`config.mk`:
```
export PLATFORM = ihp-sg13g2
export DESIGN_NAME = bram_stream_reader_flat
export DESIGN_NICKNAME = d
export VERILOG_FILES = /design/src/rtl/bram_stream_reader_if.sv /design/src/rtl/bram_stream_reader.sv /design/src/flat_wrapper.sv
export SDC_FILE = /design/constraint.sdc
export NUM_CORES = 1
export LEC_CHECK = 0
export BUFFER_PORTS_ARGS = -buffer_cell sg13g2_buf_2
export CAP_MARGIN = 0
export CORE_AREA = 25 25 170 173
export CTS_CLUSTER_DIAMETER = 150
export DETAILED_ROUTE_END_ITERATION = 8
export DIE_AREA = 0 0 195 198
export GPL_TIMING_DRIVEN = 0
export HOLD_SLACK_MARGIN = 0.05
export PLACE_DENSITY = 0.89
export SLEW_MARGIN = 10
export SYNTH_ARGS = -nofsm -noshare
export SYNTH_HDL_FRONTEND = slang
export SYNTH_SLANG_ARGS = --single-unit
```
`constraint.sdc`:
```
create_clock -name clk -period 1.55 [get_ports clk]
set_input_delay 0.155 -clock clk [delete_from_list [all_inputs] [get_ports clk]]
set_output_delay 0.155 -clock clk [all_outputs]
set_load 0.03 [all_outputs]
```
`src/rtl/bram_stream_reader_if.sv`:
```
// Valid/ready word stream carrying a last-word marker.
// The master drives data/valid/last and the slave drives ready.
interface bram_stream_reader_if #(
    parameter int WIDTH = 32
);
    logic [WIDTH-1:0] data;
    logic             valid;
    logic             ready;
    logic             last;

    modport master (output data, output valid, output last, input ready);
    modport slave  (input data, input valid, input last, output ready);
endinterface

```
`src/rtl/bram_stream_reader.sv`:
```
// Block-RAM read master: walks an address range and streams the words out through a 4-entry credit FIFO.
// Optional sticky command-error flag when BRAM_STREAM_READER_ERR_EN is defined.
module bram_stream_reader #(
    parameter int WIDTH  = 32,
    parameter int ADDR_W = 3
) (
    input  logic              clk,
    input  logic              rst,
    input  logic              start,
    input  logic [ADDR_W-1:0] base_add,
    input  logic [ADDR_W:0]   count,
    output logic              busy,
    output logic              done,
    output logic              rd_en,
    output logic [ADDR_W-1:0] rd_add,
    input  logic [WIDTH-1:0]  rd_data,
`ifdef BRAM_STREAM_READER_ERR_EN
    output logic              err,
`endif
    bram_stream_reader_if.master m
);
    localparam int            DEPTH     = 1 << ADDR_W;
    localparam logic [ADDR_W:0] MAX_COUNT = (ADDR_W + 1)'(DEPTH);
    localparam logic [ADDR_W:0] ONE       = (ADDR_W + 1)'(1);

    typedef enum logic [1:0] {IDLE, RUN, DRAIN} state_t;

    state_t            state;
    logic [ADDR_W:0]   remaining;
    logic              last_p0;
    logic              vld_p1;
    logic              last_p1;
    logic [WIDTH-1:0]  fifo_data [4];
    logic [3:0]        fifo_last;
    logic [1:0]        wr_ptr;
    logic [1:0]        rd_ptr;
    logic [2:0]        fifo_count;
    logic [2:0]        credit_used;
    logic              hs;
    logic              cmd_ok;
    logic              issue;

    assign m.valid = (fifo_count != 3'd0);
    assign m.data  = m.valid ? fifo_data[rd_ptr] : '0;
    assign m.last  = m.valid && fifo_last[rd_ptr];
    assign hs      = m.valid && m.ready;
    assign cmd_ok  = (count != '0) && (count <= MAX_COUNT);

    // Occupancy as it will stand after this edge: a handshake frees its slot in time for the next issue.
    assign credit_used = fifo_count + 3'(vld_p1) + 3'(rd_en) - 3'(hs);
    assign issue       = (state == RUN) && (credit_used < 3'd4);

    // p0: read issue to the RAM; p1: RAM data returning, written into the FIFO
    always_ff @(posedge clk or negedge rst) begin
        if (!rst) begin
            state      <= IDLE;
            busy       <= 1'b0;
            done       <= 1'b0;
            rd_en      <= 1'b0;
            rd_add     <= '0;
            remaining  <= '0;
            last_p0    <= 1'b0;
            vld_p1     <= 1'b0;
            last_p1    <= 1'b0;
            wr_ptr     <= 2'd0;
            rd_ptr     <= 2'd0;
            fifo_count <= 3'd0;
            fifo_last  <= 4'd0;
        end else begin
            done    <= 1'b0;
            rd_en   <= 1'b0;
            last_p0 <= 1'b0;
            vld_p1  <= rd_en;
            last_p1 <= last_p0;
            case (state)
                IDLE: begin
                    if (start && cmd_ok) begin
                        state     <= (count == ONE) ? DRAIN : RUN;
                        busy      <= 1'b1;
                        rd_en     <= 1'b1;
                        rd_add    <= base_add;
                        remaining <= count - ONE;
                        last_p0   <= (count == ONE);
                    end
                end
                RUN: begin
                    if (issue) begin
                        rd_en     <= 1'b1;
                        rd_add    <= rd_add + ADDR_W'(1);
                        remaining <= remaining - ONE;
                        last_p0   <= (remaining == ONE);
                        if (remaining == ONE) state <= DRAIN;
                    end
                end
                DRAIN: begin
                    if (hs && m.last) begin
                        state <= IDLE;
                        busy  <= 1'b0;
                        done  <= 1'b1;
                    end
                end
                default: state <= IDLE;
            endcase
            if (vld_p1) begin
                fifo_last[wr_ptr] <= last_p1;
                wr_ptr            <= wr_ptr + 2'd1;
            end
            if (hs) rd_ptr <= rd_ptr + 2'd1;
            fifo_count <= fifo_count + 3'(vld_p1) - 3'(hs);
        end
    end

    // Payload storage carries no reset; the head is masked while the FIFO is empty.
    always_ff @(posedge clk) begin
        if (vld_p1) fifo_data[wr_ptr] <= rd_data;
    end

`ifdef BRAM_STREAM_READER_ERR_EN
    always_ff @(posedge clk or negedge rst) begin
        if (!rst) begin
            err <= 1'b0;
        end else if (start) begin
            if (state != IDLE || !cmd_ok) err <= 1'b1;
            else                          err <= 1'b0;
        end
    end
`endif

endmodule
```
`src/flat_wrapper.sv`:
```
// flat-port wrapper written by rule: the top's interface ports become plain ports
module bram_stream_reader_flat 
#(
    parameter int WIDTH  = 32,
    parameter int ADDR_W = 3
)
  (clk, rst, start, base_add, count, busy, done, rd_en, rd_add, rd_data, m_data, m_valid, m_last, m_ready);
  bram_stream_reader_if #(.WIDTH(WIDTH)) m_i ();
  input  logic clk;
  input  logic rst;
  input  logic start;
  input  logic [ADDR_W-1:0] base_add;
  input  logic [ADDR_W:0] count;
  output logic busy;
  output logic done;
  output logic rd_en;
  output logic [ADDR_W-1:0] rd_add;
  input  logic [WIDTH-1:0] rd_data;
  output wire logic [$bits(m_i.data)-1:0] m_data;
  output wire logic [$bits(m_i.valid)-1:0] m_valid;
  output wire logic [$bits(m_i.last)-1:0] m_last;
  input wire logic [$bits(m_i.ready)-1:0] m_ready;
  assign m_data = m_i.data;
  assign m_valid = m_i.valid;
  assign m_last = m_i.last;
  assign m_i.ready = m_ready;
  bram_stream_reader #(.WIDTH(WIDTH), .ADDR_W(ADDR_W)) u_core (.clk(clk), .rst(rst), .start(start), .base_add(base_add), .count(count), .busy(busy), .done(done), .rd_en(rd_en), .rd_add(rd_add), .rd_data(rd_data), .m(m_i));
endmodule
```
`ihp-sg13g2_excerpts/config.mk`:
```
# Some lines of ihp-sg13g2/config.mk
# The design's config.mk overrides what is set with ?=.
export DONT_USE_CELLS += \
sg13g2_lgcp_1 \
sg13g2_sighold \
sg13g2_slgcp_1 \
sg13g2_dfrbp_2
export CORE_MARGIN ?= 17.5
export PLACE_DENSITY ?= 0.65
export MIN_ROUTING_LAYER    ?= Metal2
export MAX_ROUTING_LAYER    ?= Metal5
```
`ihp-sg13g2_excerpts/tech.lef`:
```
# Some lines of ihp-sg13g2/lef/sg13g2_tech.lef
LAYER Metal2
  TYPE ROUTING ;
  DIRECTION VERTICAL ;
  PITCH 0.48 ;
  WIDTH 0.20 ;
END Metal2
LAYER Metal3
  TYPE ROUTING ;
  DIRECTION HORIZONTAL ;
  PITCH 0.42 ;
  WIDTH 0.20 ;
END Metal3
LAYER Metal4
  TYPE ROUTING ;
  DIRECTION VERTICAL ;
  PITCH 0.48 ;
  WIDTH 0.20 ;
END Metal4
LAYER Metal5
  TYPE ROUTING ;
  DIRECTION HORIZONTAL ;
  PITCH 0.42 ;
  WIDTH 0.20 ;
END Metal5
# Some lines of ihp-sg13g2/lef/sg13g2_stdcell.lef
SITE CoreSite
  CLASS CORE ;
  SIZE 0.48 BY 3.78 ;
END CoreSite
```
`ihp-sg13g2_excerpts/setRC.tcl`:
```
# Some lines of ihp-sg13g2/setRC.tcl
# kohm/um and pF/um, for estimates until the routed wires are extracted.
set_layer_rc -layer Metal2 -resistance 2.53519E-03 -capacitance 1.69121E-04
set_layer_rc -layer Metal3 -resistance 1.54329E-03 -capacitance 1.82832E-04
set_layer_rc -layer Metal4 -resistance 6.31424E-04 -capacitance 1.66454E-04
set_layer_rc -layer Metal5 -resistance 6.84051E-04 -capacitance 8.57431E-05
set_wire_rc -signal -resistance 2.07259E-03 -capacitance 1.73072E-04
set_wire_rc -clock -resistance 2.48603E-03 -capacitance 1.44812E-04
```
`ihp-sg13g2_excerpts/cells.lib`:
```
/* Parts of the Liberty data used for synthesis and timing (excerpt, values as in the source).
   Cells: for some kinds of gate, the type with the most instances after synthesis of run 1. It also
   covers part of the worst setup path after layout of run 1. Delay tables are given for some arcs
   of that path. Everything else is left out. */
/* ihp-sg13g2/lib/sg13g2_stdcell_typ_1p20V_25C.lib */
library (sg13g2_stdcell_typ_1p20V_25C) {
  delay_model : table_lookup;
  capacitive_load_unit (1,pf);
  leakage_power_unit : "1pW";
  time_unit : "1ns";
  voltage_unit : "1V";
  nom_temperature : 25;
  nom_voltage : 1.2;
  operating_conditions (sg13g2_stdcell_typ_1p20V_25C) {
    process : 1;
    temperature : 25;
    voltage : 1.2;
  }
  lu_table_template (TIMING_DELAY_7x7ds1) {
    variable_1 : input_net_transition;
    variable_2 : total_output_net_capacitance;
  }
  cell (sg13g2_buf_1) {
    area : 7.2576;
    cell_leakage_power : 110.317;
    pin (X) {
      direction : "output";
      function : "A";
    }
    pin (A) {
      direction : "input";
      capacitance : 0.00226339;
    }
  }
  cell (sg13g2_buf_8) {
    area : 23.5872;
    pin (X) {
      direction : "output";
      function : "A";
      timing () {
        related_pin : "A";
        timing_sense : positive_unate;
        timing_type : combinational;
        cell_rise (TIMING_DELAY_7x7ds1) {
          index_1 ("0.0186, 0.0966, 0.174, 0.3294, 0.6408, 1.263, 2.5074");
          index_2 ("0.001, 0.1872, 0.312, 0.5184, 0.864, 1.44, 2.4");
          values ( \
            "0.0558704, 0.128711, 0.172578, 0.244419, 0.365035, 0.565099, 0.898737", \
            "0.0936785, 0.167695, 0.211413, 0.283443, 0.403843, 0.604508, 0.938082", \
            "0.118276, 0.194256, 0.23788, 0.309986, 0.430223, 0.630608, 0.964049", \
            "0.153844, 0.234287, 0.277558, 0.348997, 0.468887, 0.668695, 1.00243", \
            "0.202884, 0.292883, 0.335451, 0.406911, 0.526009, 0.725633, 1.05896", \
            "0.269509, 0.377137, 0.419155, 0.489546, 0.608051, 0.806617, 1.13888", \
            "0.359444, 0.487487, 0.536873, 0.606497, 0.725066, 0.923544, 1.25452" \
          );
        }
      }
    }
    pin (A) {
      direction : "input";
      capacitance : 0.00856578;
    }
  }
  cell (sg13g2_dfrbpq_1) {
    area : 48.9888;
    cell_leakage_power : 510.516;
    pin (Q) {
      direction : "output";
      function : "IQ";
      timing () {
        related_pin : "CLK";
        timing_sense : non_unate;
        timing_type : rising_edge;
        cell_rise (TIMING_DELAY_7x7ds1) {
          index_1 ("0.0186, 0.0966, 0.174, 0.3294, 0.6408, 1.263, 2.5074");
          index_2 ("0.001, 0.0234, 0.039, 0.0648, 0.108, 0.18, 0.3");
          values ( \
            "0.156312, 0.221556, 0.264872, 0.336742, 0.456284, 0.655461, 0.98727", \
            "0.193883, 0.259702, 0.303134, 0.374646, 0.494267, 0.693571, 1.02603", \
            "0.219552, 0.28525, 0.328671, 0.400172, 0.519756, 0.718981, 1.05283", \
            "0.258003, 0.323679, 0.367198, 0.438686, 0.558207, 0.75734, 1.0894", \
            "0.313349, 0.378983, 0.422406, 0.494019, 0.613563, 0.812697, 1.14462", \
            "0.389671, 0.455303, 0.498808, 0.570266, 0.689911, 0.889149, 1.22102", \
            "0.492522, 0.55849, 0.601935, 0.673454, 0.793027, 0.992345, 1.32417" \
          );
        }
      }
    }
    pin (CLK) {
      direction : "input";
      capacitance : 0.00276968;
    }
    pin (D) {
      direction : "input";
      capacitance : 0.00141962;
    }
    pin (RESET_B) {
      direction : "input";
      capacitance : 0.00508666;
    }
    ff (IQ,IQN) {
      clear : "RESET_B'";
      clocked_on : "CLK";
      next_state : "D";
    }
  }
  cell (sg13g2_mux2_1) {
    area : 18.144;
    cell_leakage_power : 246.339;
    pin (X) {
      direction : "output";
      function : "(!S*A0)+(S*A1)";
    }
    pin (A0) {
      direction : "input";
      capacitance : 0.00278055;
    }
    pin (A1) {
      direction : "input";
      capacitance : 0.00288461;
    }
    pin (S) {
      direction : "input";
      capacitance : 0.00505031;
    }
  }
  cell (sg13g2_nand2_1) {
    area : 7.2576;
    cell_leakage_power : 81.2456;
    pin (Y) {
      direction : "output";
      function : "!(A*B)";
    }
    pin (A) {
      direction : "input";
      capacitance : 0.00288593;
    }
    pin (B) {
      direction : "input";
      capacitance : 0.00297812;
    }
  }
  cell (sg13g2_nor2b_1) {
    area : 9.072;
    cell_leakage_power : 130.258;
    pin (Y) {
      direction : "output";
      function : "!(A+!B_N)";
    }
    pin (A) {
      direction : "input";
      capacitance : 0.00292348;
    }
    pin (B_N) {
      direction : "input";
      capacitance : 0.00226593;
    }
  }
}
```
The excerpt's cells in the synthesized netlist of run 1.
Cells by type: dfrbpq_1 (count 154, area of all instances 7544.3 sq um); mux2_1 (count 134, area of all instances 2431.3 sq um); nor2b_1 (count 37, area of all instances 335.7 sq um); buf_1 (count 20, area of all instances 145.2 sq um); nand2_1 (count 16, area of all instances 116.1 sq um); buf_8 (count 4, area of all instances 94.3 sq um); types not in the excerpt (32) (count 144, area of all instances 2358.7 sq um); all cells (count 509, area of all instances 13025.5 sq um).

Worst setup path after layout of run 1, arc by arc. With extracted wires. A load is pins plus wire; the timer also models wire resistance, so a delay can differ from the table's value at that load.

Kind: flip-flop to output port. Launch clock arrival: 0.3634 ns.

Arc by arc: dfrbpq_1 (arc CLK->Q, edges rise->rise, wire delay to the input 0.0000 ns, input transition 0.0253 ns, fanout 1, output load 0.0172 pF, arc delay 0.2066 ns, arrival at the output 0.5700 ns); buf_8 (arc A->X, edges rise->rise, wire delay to the input 0.0005 ns, input transition 0.0779 ns, fanout 8, output load 0.1085 pF, arc delay 0.1245 ns, arrival at the output 0.6950 ns); buf_8 (arc A->X, edges rise->rise, wire delay to the input 0.0039 ns, input transition 0.0675 ns, fanout 3, output load 0.0463 pF, arc delay 0.0971 ns, arrival at the output 0.7959 ns); buf_8 (arc A->X, edges rise->rise, wire delay to the input 0.0004 ns, input transition 0.0368 ns, fanout 8, output load 0.1123 pF, arc delay 0.1076 ns, arrival at the output 0.9039 ns); mux4_1 (arc S0->X, edges rise->fall, wire delay to the input 0.0005 ns, input transition 0.0675 ns, fanout 1, output load 0.0106 pF, arc delay 0.2540 ns, arrival at the output 1.1584 ns); nor2b_1 (arc B_N->Y, edges fall->fall, wire delay to the input 0.0002 ns, input transition 0.0602 ns, fanout 1, output load 0.0068 pF, arc delay 0.0909 ns, arrival at the output 1.2496 ns); buf_2 (arc A->X, edges fall->fall, wire delay to the input 0.0001 ns, input transition 0.0372 ns, fanout 1, output load 0.0396 pF, arc delay 0.1209 ns, arrival at the output 1.3706 ns).

Arrival: 1.3717 ns. Data required time: 1.3950 ns. Setup slack: 0.0233 ns.

==> results of run 1 <==
-- state kept, by name, summed over array words and instances, names as in the netlist, 2 cells and up --
register / flops
u_core.fifo_last: 4
u_core.rd_ptr: 2
u_core.remaining: 4
u_core.fifo_data: 128
u_core.rd_add: 3
u_core.fifo_count: 3
u_core.wr_ptr: 2
u_core.state: 2
-- cell type report --
cell class                      instances  area, um^2
Buffer                                 34         421
Clock buffer                           49        1500
Clock inverter                          6        32.7
Fill cell                             590        3480
Inverter                               11        78.0
Multi-Input combinational cell        308        5060
Sequential cell                       154        7550
Tie cell                              128         929
Timing Repair Buffer                  151        1690
-- synth_stat cells, drive strengths merged (2+ instances only) --
library cell	n	area share [%]
a21o	2	0.20
a21oi	12	0.88
a221oi	3	0.33
and2	2	0.15
buf	35	2.6
dfrbpq	154	58
inv	11	0.60
mux2	134	19
mux4	33	9.7
nand2	16	0.89
nand2b	3	0.25
nand3	6	0.42
nand4	2	0.17
nor2	12	0.67
nor2b	39	2.8
nor3	9	0.74
nor4	2	0.17
o21ai	15	1.0
or2	4	0.28
or3	2	0.21
xnor2	5	0.56
xor2	3	0.33
-- layer usage --
layer | GRT usage [%] | vias up | wire length, um
Metal1 | - | 2529 | -
Metal2 | 25.4 | 2529 | 16100
Metal3 | 13.6 | 199 | 11400
Metal4 | 0.309 | 4 | 1410
Metal5 | 0 | - | 58
-- stage by stage --
stage / instances / TNS, ps / util (%)
after floorplan: 636 / 0 / -
after global placement: 718 / 0 / 70.8
after detailed placement: 747 / -1720 / 71.8
after CTS: 836 / 0 / 82.7
after global routing: 841 / -558 / 83.2
final: 841 / 0 / 83.2
-- worst max-delay path by stage --
stage / start / end / slack [ps] / cells past startpoint
final: u_core.rd_ptr[0] / m_data[11] / 20 / 6
after floorplan: u_core.rd_ptr[0] / m_data[11] / 400 / 4
after detailed placement: u_core.vld_p1 / u_core.fifo_data[1][21] / -60 / 8
after global routing: u_core.rd_ptr[0] / m_data[12] / -60 / 6
after CTS: u_core.rd_ptr[1] / m_data[19] / 4 / 5
after global placement: u_core.rd_ptr[0] / m_data[31] / 220 / 5
-- logic make-up (layout without fill, tap and decap cells) --
group | Yosys count | count (layout) | share of synthesized area, %
compound gates | 33 | 33 | 2.53
xor+xnor | 8 | 8 | 0.891
buf+inv | 46 | 251 | 3.25
flops | 154 | 154 | 57.9
mux | 167 | 167 | 28.3
other cells | 1 | 128 | 0.0557
simple gates | 100 | 100 | 7.03
-- timing repair --
action,4_1_cts,5_1_grt
setup endpoints to repair,52,95
hold buffers,35,0
setup buffers,0,5
endpoints found under the hold margin,131,0
resized for setup,36,17
-- worst max-delay path, delay by kind of cell (launching register included) --
family                 cells  cell delay [ps]
buffers and inverters      4              450
AND/OR/NAND/NOR            1               90
flip-flops                 1              210
multiplexers               1              250
-- power groups by stage --
stage	clock network [mW]	logic, mW	registers [mW]
2_1_floorplan	0	5.05	8.62
3_3_place_gp	0	6.52	8.72
3_5_place_dp	0	6.89	8.86
4_1_cts	4.43	7.21	8.87
5_1_grt	4.65	7.91	9.05
6_report	4.48	7.44	8.92
-- cell usage in the layout, fill, tap and decap left out, types with 2 or more instances in the layout --
master           n
a21o_1           2
a21oi_1         10
a21oi_2          2
a221oi_1         3
buf_1           30
buf_16          16
buf_2           98
buf_4            9
buf_8           46
dfrbpq_1       153
dlygate4sd3_1   35
inv_1           15
mux2_1         134
mux4_1          33
nand2_1         16
nand2b_1         2
nand3_1          6
nand4_1          2
nor2_1          12
nor2b_1         35
nor2b_2          4
nor3_1           7
nor3_2           2
nor4_1           2
o21ai_1         15
or2_1            4
tiehi          128
xnor2_1          5
xor2_1           3
==> impl_metrics.ini, run 1 <==
[run_status]
status = complete, but fails checks
violations = max-fanout violations

[route]
drt_iter0_markers = 379
ant_nets = 0
dr.pass1.iters = 4
num_vias = 5261
wl_per_cell_um = 34.4
viasPerCell = 6.26
drcViolationCount = 0
wirelength_um = 28900

[critical_path]
crit_top_cell = buf_8
cp.arrival_ps = 1370
worst_setup_path_end_kind = output pin
worstReg2RegStart = u_core.vld_p1
slowest_delay_ps = 250
r2r_cells = 7
crit_path_start_kind = register
worstPathCellList = buf_8, buf_8, buf_8, mux4_1, nor2b_1, buf_2
path_max_fanout = 8
crit_type = register to output pin
worst_path_max_delay_cell = mux4_1
critPathRequiredTime_ps = 1390
r2r-end = u_core.fifo_data[3][18]
r2r_setup_slack_ps = 80

[sta]
worstMarginPinSlew_ps = 329
drv_slew = 0
fin_crit_sh_pct = 98.5
clock_skew_ps = 10.7
setup_viol = 0
hold_viol = 0
fin_ws_ps = 23.3
maxSlewHeadroom_pct = 86.9
drv_fanout = 1
clock.fmax_mhz = 655
fin_hold_ws_ps = 72.3
fin_crit_ps = 1530

[floorplanning]
die_x_um = 195
coreArea_um2 = 20800
die_area_um2 = 38600
rows = 38
boundaryPins = 83
nWellTaps = 0
initial_core_util_pct = 62.8
die_h_um = 198

[clock_network]
clockBufferDepth = 3
clock-sinks = 154
cts_tree = built
cts_buffers = 49
htree_levels = 5
clk_latency_ps = 370
cts-root-buf = buf_8
clkSlewWorstSetupHoldPaths_ps = 30

[layout]
drive_above_1_share_pct = 22.0
fin_area_um2 = 17300
diodes = 0
syn2layout_area_growth_pct = 32.6
final_nets = 880

[grt]
overflow = 0
grt_pass1_wl_um = 41900
grt_max_degree = 17
first_global_vias = 5537
grt_use_total_pct = 9.47
antenna_found_initial = 0

[job]
max_cap_violations = 0

[power_and_ir_drop]
intPower_mw = 15.2
ir_worst_vdd_mv = 11.0
totalPowerFinal_mw = 20.8
seq_power_share_pct = 42.8
p_comb_share_pct = 35.7
sw_frac_of_total_pct = 27.2
power.leakage_nw = 398
power_per_cell_area_nw_per_um2 = 1210
p_switching_mw = 5.66
p_clk_share_pct = 21.5

[worst_hold_path]
min-delay-start = base_add[0]
hp-class = input pin to register
hold_depth = 3
holdPathEnd = u_core.rd_add[0]

[placed_design]
gp_congestion = 0.498
dp_hpwl_um = 18800
place_ws_ps = -60.5
port_buffers = 82
dpl_cell_area_um2 = 14900

[synth]
synth_area_um2 = 13000
ys_ff_latch = 154
syn_inst = 509
yosys_warnings = 1
synth_cell_types = 38
synth.avg_cell_area_um2 = 25.6
dominantRegCellSynth = dfrbpq_1
yosysSeqAreaShare_pct = 57.9
No activity file was read; power rests on OpenSTA's default activity.
==> inputs of run 2 (changes only) <==
Settings changed: CORE_AREA 25 25 170 173 to 25 25 198 150, DIE_AREA 0 0 195 198 to 0 0 223 175, RECOVER_POWER set to 50.
==> impl_metrics.ini, run 2 (synthesis gave the netlist of run 1 again) <==
[clock_network]
clock-sinks = 154
cts_tree = built
clockBufferDepth = 3
cts-root-buf = buf_8
cts_buffers = 49
htree_levels = 5
clk_latency_ps = 370
clkSlewWorstSetupHoldPaths_ps = 30

[route]
drcViolationCount = 0
dr.pass1.iters = 4
viasPerCell = 6.32
ant_nets = 0
wl_per_cell_um = 34.9
wirelength_um = 29200
num_vias = 5295
drt_iter0_markers = 379

[layout]
largest_reg_flops = 128
n_fill_cell = 601
final_common_cell = dfrbpq_1
drive_above_1_share_pct = 20.8
syn2layout_area_growth_pct = 32.5
fin_cells = 838
multiInputGateArea_um2 = 5060
reg.largest.list = u_core.fifo_data x128, u_core.fifo_last x4, u_core.remaining x4
diodes = 0
final_nets = 877
regMostFlops = u_core.fifo_data
regArea_um2 = 7550
fin_area_um2 = 17300
most-common-layout-cells = 152 x dfrbpq_1, 134 x mux2_1, 128 x tiehi

[critical_path]
worst_setup_path_end_kind = register
cp.arrival_ps = 1750
crit_type = register to register
crit_path_start_kind = register
critPathRequiredTime_ps = 1790
r2r_setup_slack_ps = 40
r2r-end = u_core.fifo_data[3][21]
path_max_fanout = 8
r2r_cells = 7
worstReg2RegStart = u_core.vld_p1

[sta]
fin_crit_sh_pct = 97.2
fin_crit_ps = 1510
setup_tns_ps = 0
clock.fmax_mhz = 664
fin_hold_ws_ps = 91.0
clock_skew_ps = 7.65
setup_viol = 0
hold_viol = 0
maxSlewHeadroom_pct = 86.6
drv_slew = 0
worstMarginPinSlew_ps = 337
drv_fanout = 1

[placed_design]
dpl_cell_area_um2 = 14900
dpl.cell_count = 747
port_buffers = 82
gp_congestion = 0.483
dp_hpwl_um = 18800

[power_and_ir_drop]
sw_frac_of_total_pct = 27.2
power_per_cell_area_nw_per_um2 = 1210
intPower_mw = 15.2
ir_worst_vdd_mv = 12.0
p_comb_share_pct = 35.8
seq_power_share_pct = 42.8
totalPowerFinal_mw = 20.9
p_switching_mw = 5.68
power.leakage_nw = 405
p_clk_share_pct = 21.4

[floorplanning]
coreArea_um2 = 20800
boundaryPins = 83
die_x_um = 223
die_h_um = 175
die_area_um2 = 39000
nWellTaps = 0
rows = 32
initial_core_util_pct = 62.5

[worst_hold_path]
hold_depth = 3
holdPathEnd = u_core.rd_add[0]
min-delay-start = base_add[0]
hp-class = input pin to register

[grt]
overflow = 0
grt_max_degree = 17
grt_use_total_pct = 10.1
grt_pass1_wl_um = 43800
first_global_vias = 5640
antenna_found_initial = 0

[run_status]
status = complete, but fails checks
violations = max-fanout violations

[job]
max_cap_violations = 0
run 2: cell types whose count changed in the layout (fill, tap and decap cells not counted), sizes merged:
cell         before  now
buf             199  197
dlygate4sd3      35   34
run 2: layout make-up:
| type | count | area share [%] |
|---|---|---|
| sequential | 154 | 43.7 |
| multi-input combinational | 308 | 29.3 |
| tie | 128 | 5.38 |
| buffer | 34 | 2.38 |
| timing repair buffer | 148 | 9.79 |
| clock inverter | 6 | 0.189 |
| clock buffer | 49 | 8.72 |
| inverter | 11 | 0.452 |
run 2: metrics by stage:
| stage | setup WS [ps] | utilization (%) |
|---|---|---|
| 4_1_cts | 3.89 | 82.3 |
| 5_1_grt | -20.8 | 82.8 |
| 2_1_floorplan | 403 | - |
| 3_3_place_gp | 234 | 70.5 |
| 3_5_place_dp | -104 | 71.5 |
| 6_report | 43.0 | 82.8 |
run 2: metal layers:
metal | GRT usage [%] | routed length, um | vias to the layer above
Metal5 | 0 | 0 | -
Metal4 | 0.758 | 1260 | 0
Metal3 | 15.2 | 12300 | 204
Metal2 | 25.3 | 15600 | 2564
Metal1 | - | - | 2527
run 2: repair_timing:
item                                    CTS  global route
endpoints found under the setup margin   50            92
cloned                                    0             0
setup buffers                             2             1
hold buffers                             34             0
endpoints found under the hold margin   130             0
gates resized for setup                  36            14
run 2: power groups by stage:
stage | clock network, mW | registers, mW | logic [mW]
after detailed placement | 0 | 8.86 | 6.88
after CTS | 4.44 | 8.88 | 7.24
final | 4.46 | 8.94 | 7.47
after global routing | 4.66 | 9.08 | 7.92
after global placement | 0 | 8.73 | 6.51
after floorplan | 0 | 8.62 | 5.05
run 2: worst max-delay path by stage:
stage / startpoint / end / slack [ps]
after floorplan: u_core.rd_ptr[0] / m_data[11] / 400
after global routing: u_core.vld_p1 / u_core.fifo_data[3][21] / -20
after CTS: u_core.fifo_count[0] / m_data[2] / 4
after global placement: u_core.rd_ptr[0] / m_data[31] / 230
after detailed placement: u_core.rd_ptr[0] / m_data[31] / -100
final: u_core.vld_p1 / u_core.fifo_data[3][21] / 40
run 2: worst max-delay path: stages, from the launching register on:
cell and delay (ps):
dfrbpq_1 180, buf_8 80, buf_2 130, nand3_1 70
buf_1 180, buf_1 200, buf_1 300, mux2_1 240
==> inputs of run 3 (changes only) <==
Settings changed: GPL_TIMING_DRIVEN 0 to 1.
==> impl_metrics.ini, run 3 (synthesis gave the netlist of run 1 again) <==
[clock_network]
clock-sinks = 154
clk_latency_ps = 370
cts_tree = built
cts-root-buf = buf_8
clockBufferDepth = 3
htree_levels = 5
cts_buffers = 49
clkSlewWorstSetupHoldPaths_ps = 20

[critical_path]
crit_path_start_kind = register
crit_type = register to output pin
critPathRequiredTime_ps = 1390
cp.arrival_ps = 1310
path_max_fanout = 8
worst_setup_path_end_kind = output pin

[floorplanning]
die_x_um = 223
nWellTaps = 0
die_area_um2 = 39000
coreArea_um2 = 20800
boundaryPins = 83
initial_core_util_pct = 62.5
rows = 32
die_h_um = 175

[placed_design]
port_buffers = 82
dpl.cell_count = 734
dp_hpwl_um = 17500
gp_congestion = 0.486

[layout]
diodes = 0
fin_cells = 826
syn2layout_area_growth_pct = 29.9
final_nets = 865
final_core_util_pct = 81.2
final_common_cell = dfrbpq_1
regMostFlops = u_core.fifo_data
largest_reg_flops = 128
drive_above_1_share_pct = 18.4
most-common-layout-cells = 152 x dfrbpq_1, 134 x mux2_1, 128 x tiehi
reg.largest.list = u_core.fifo_data x128, u_core.fifo_last x4, u_core.remaining x4

[sta]
fin_crit_ps = 1460
clock.fmax_mhz = 684
drv_fanout = 1
worstMarginPinSlew_ps = 319
setup_viol = 0
setup_tns_ps = 0
fin_crit_sh_pct = 94.4
hold_viol = 0
clock_skew_ps = 10.3
rsz0062_at_grt = yes
drv_slew = 0
maxSlewHeadroom_pct = 87.3

[power_and_ir_drop]
ir_worst_vdd_mv = 40.5
power_per_cell_area_nw_per_um2 = 1200
power.leakage_nw = 409

[route]
wl_per_cell_um = 32.5
metal4_length_um = 707
drt_iter0_markers = 271
wirelength_um = 26900
drcViolationCount = 0
viasPerCell = 6.18
ant_nets = 0
metal3_length_um = 11300
dr.pass1.iters = 4
routed.top_layer = Metal5
wl_metal2_um = 14800
num_vias = 5104

[grt]
overflow = 0
grt_pass1_wl_um = 41200
grt_max_degree = 17
first_global_vias = 5522
antenna_found_initial = 0
grt_use_total_pct = 9.36

[job]
max_cap_violations = 0

[run_status]
violations = max-fanout violations
status = complete, but fails checks

[worst_hold_path]
hp-class = input pin to register
## run 3: cell count changes in the layout (fill, tap and decap cells not counted), sizes merged
cell,before,now
dlygate4sd3,34,37
buf,197,182
## run 3: critical path: stages (launching register included)
cell      delay [ps]
dfrbpq_2         260
buf_8            130
buf_4            140
mux4_1           120
nor2b_1          140
buf_2            150
## run 3: report_power, final
part | internal, mW | total (mW) | switching, mW
sequential | 8.10 | 9.00 | 0.899
clock | 3.07 | 4.46 | 1.39
combinational | 3.69 | 6.85 | 3.16
## run 3: what timing repair did
item                       CTS  global route
resized for setup            8             7
setup endpoints to repair   24            27
setup buffers                0             0
hold buffers                36             1
cloned                       0             0
hold endpoints to repair   134             1
## run 3: metrics by stage
step / area, um^2 / setup slack, ps / power, mW / hold WS (ps)
global placement: 14800 / 285 / 15.3 / 185
finish: 16900 / 87.4 / 20.3 / 113
detailed placement: 14800 / 248 / 15.6 / 190
CTS: 16900 / -0.225 / 20.2 / 58.6
global route: 16900 / -6.21 / 21.2 / 113
floorplan: 13900 / 403 / 13.7 / 184
## run 3: layer usage
layer | global-route usage [%] | up-vias
Metal2 | 24.0 | 2451
Metal4 | 0.201 | 9
Metal1 | - | 2508
Metal5 | 0 | -
Metal3 | 14.3 | 136
## run 3: path summary, 6_finish.rpt
kind,startpoint,to,slack [ps],depth (start not counted)
max,u_core.rd_ptr[1],m_data[27],90,5
min,count[2],u_core.state[0],110,4
max reg2reg,u_core.vld_p1,u_core.fifo_data[1][23],100,6
min reg2reg,u_core.last_p0,u_core.last_p1,200,0
max in group asynchronous,rst,u_core.rd_ptr[0],810,3
min in group asynchronous,rst,u_core.last_p0,430,2
## run 3: final cells by class
cell class / count / area [um^2]
fillers: 673 / 3930
clock inverters: 6 / 32.7
tie cells: 128 / 929
multi-input cells: 308 / 5050
flip-flops and latches: 154 / 7550
clock buffers: 49 / 1500
repair buffers: 170 / 1780
inverters: 11 / 78.0
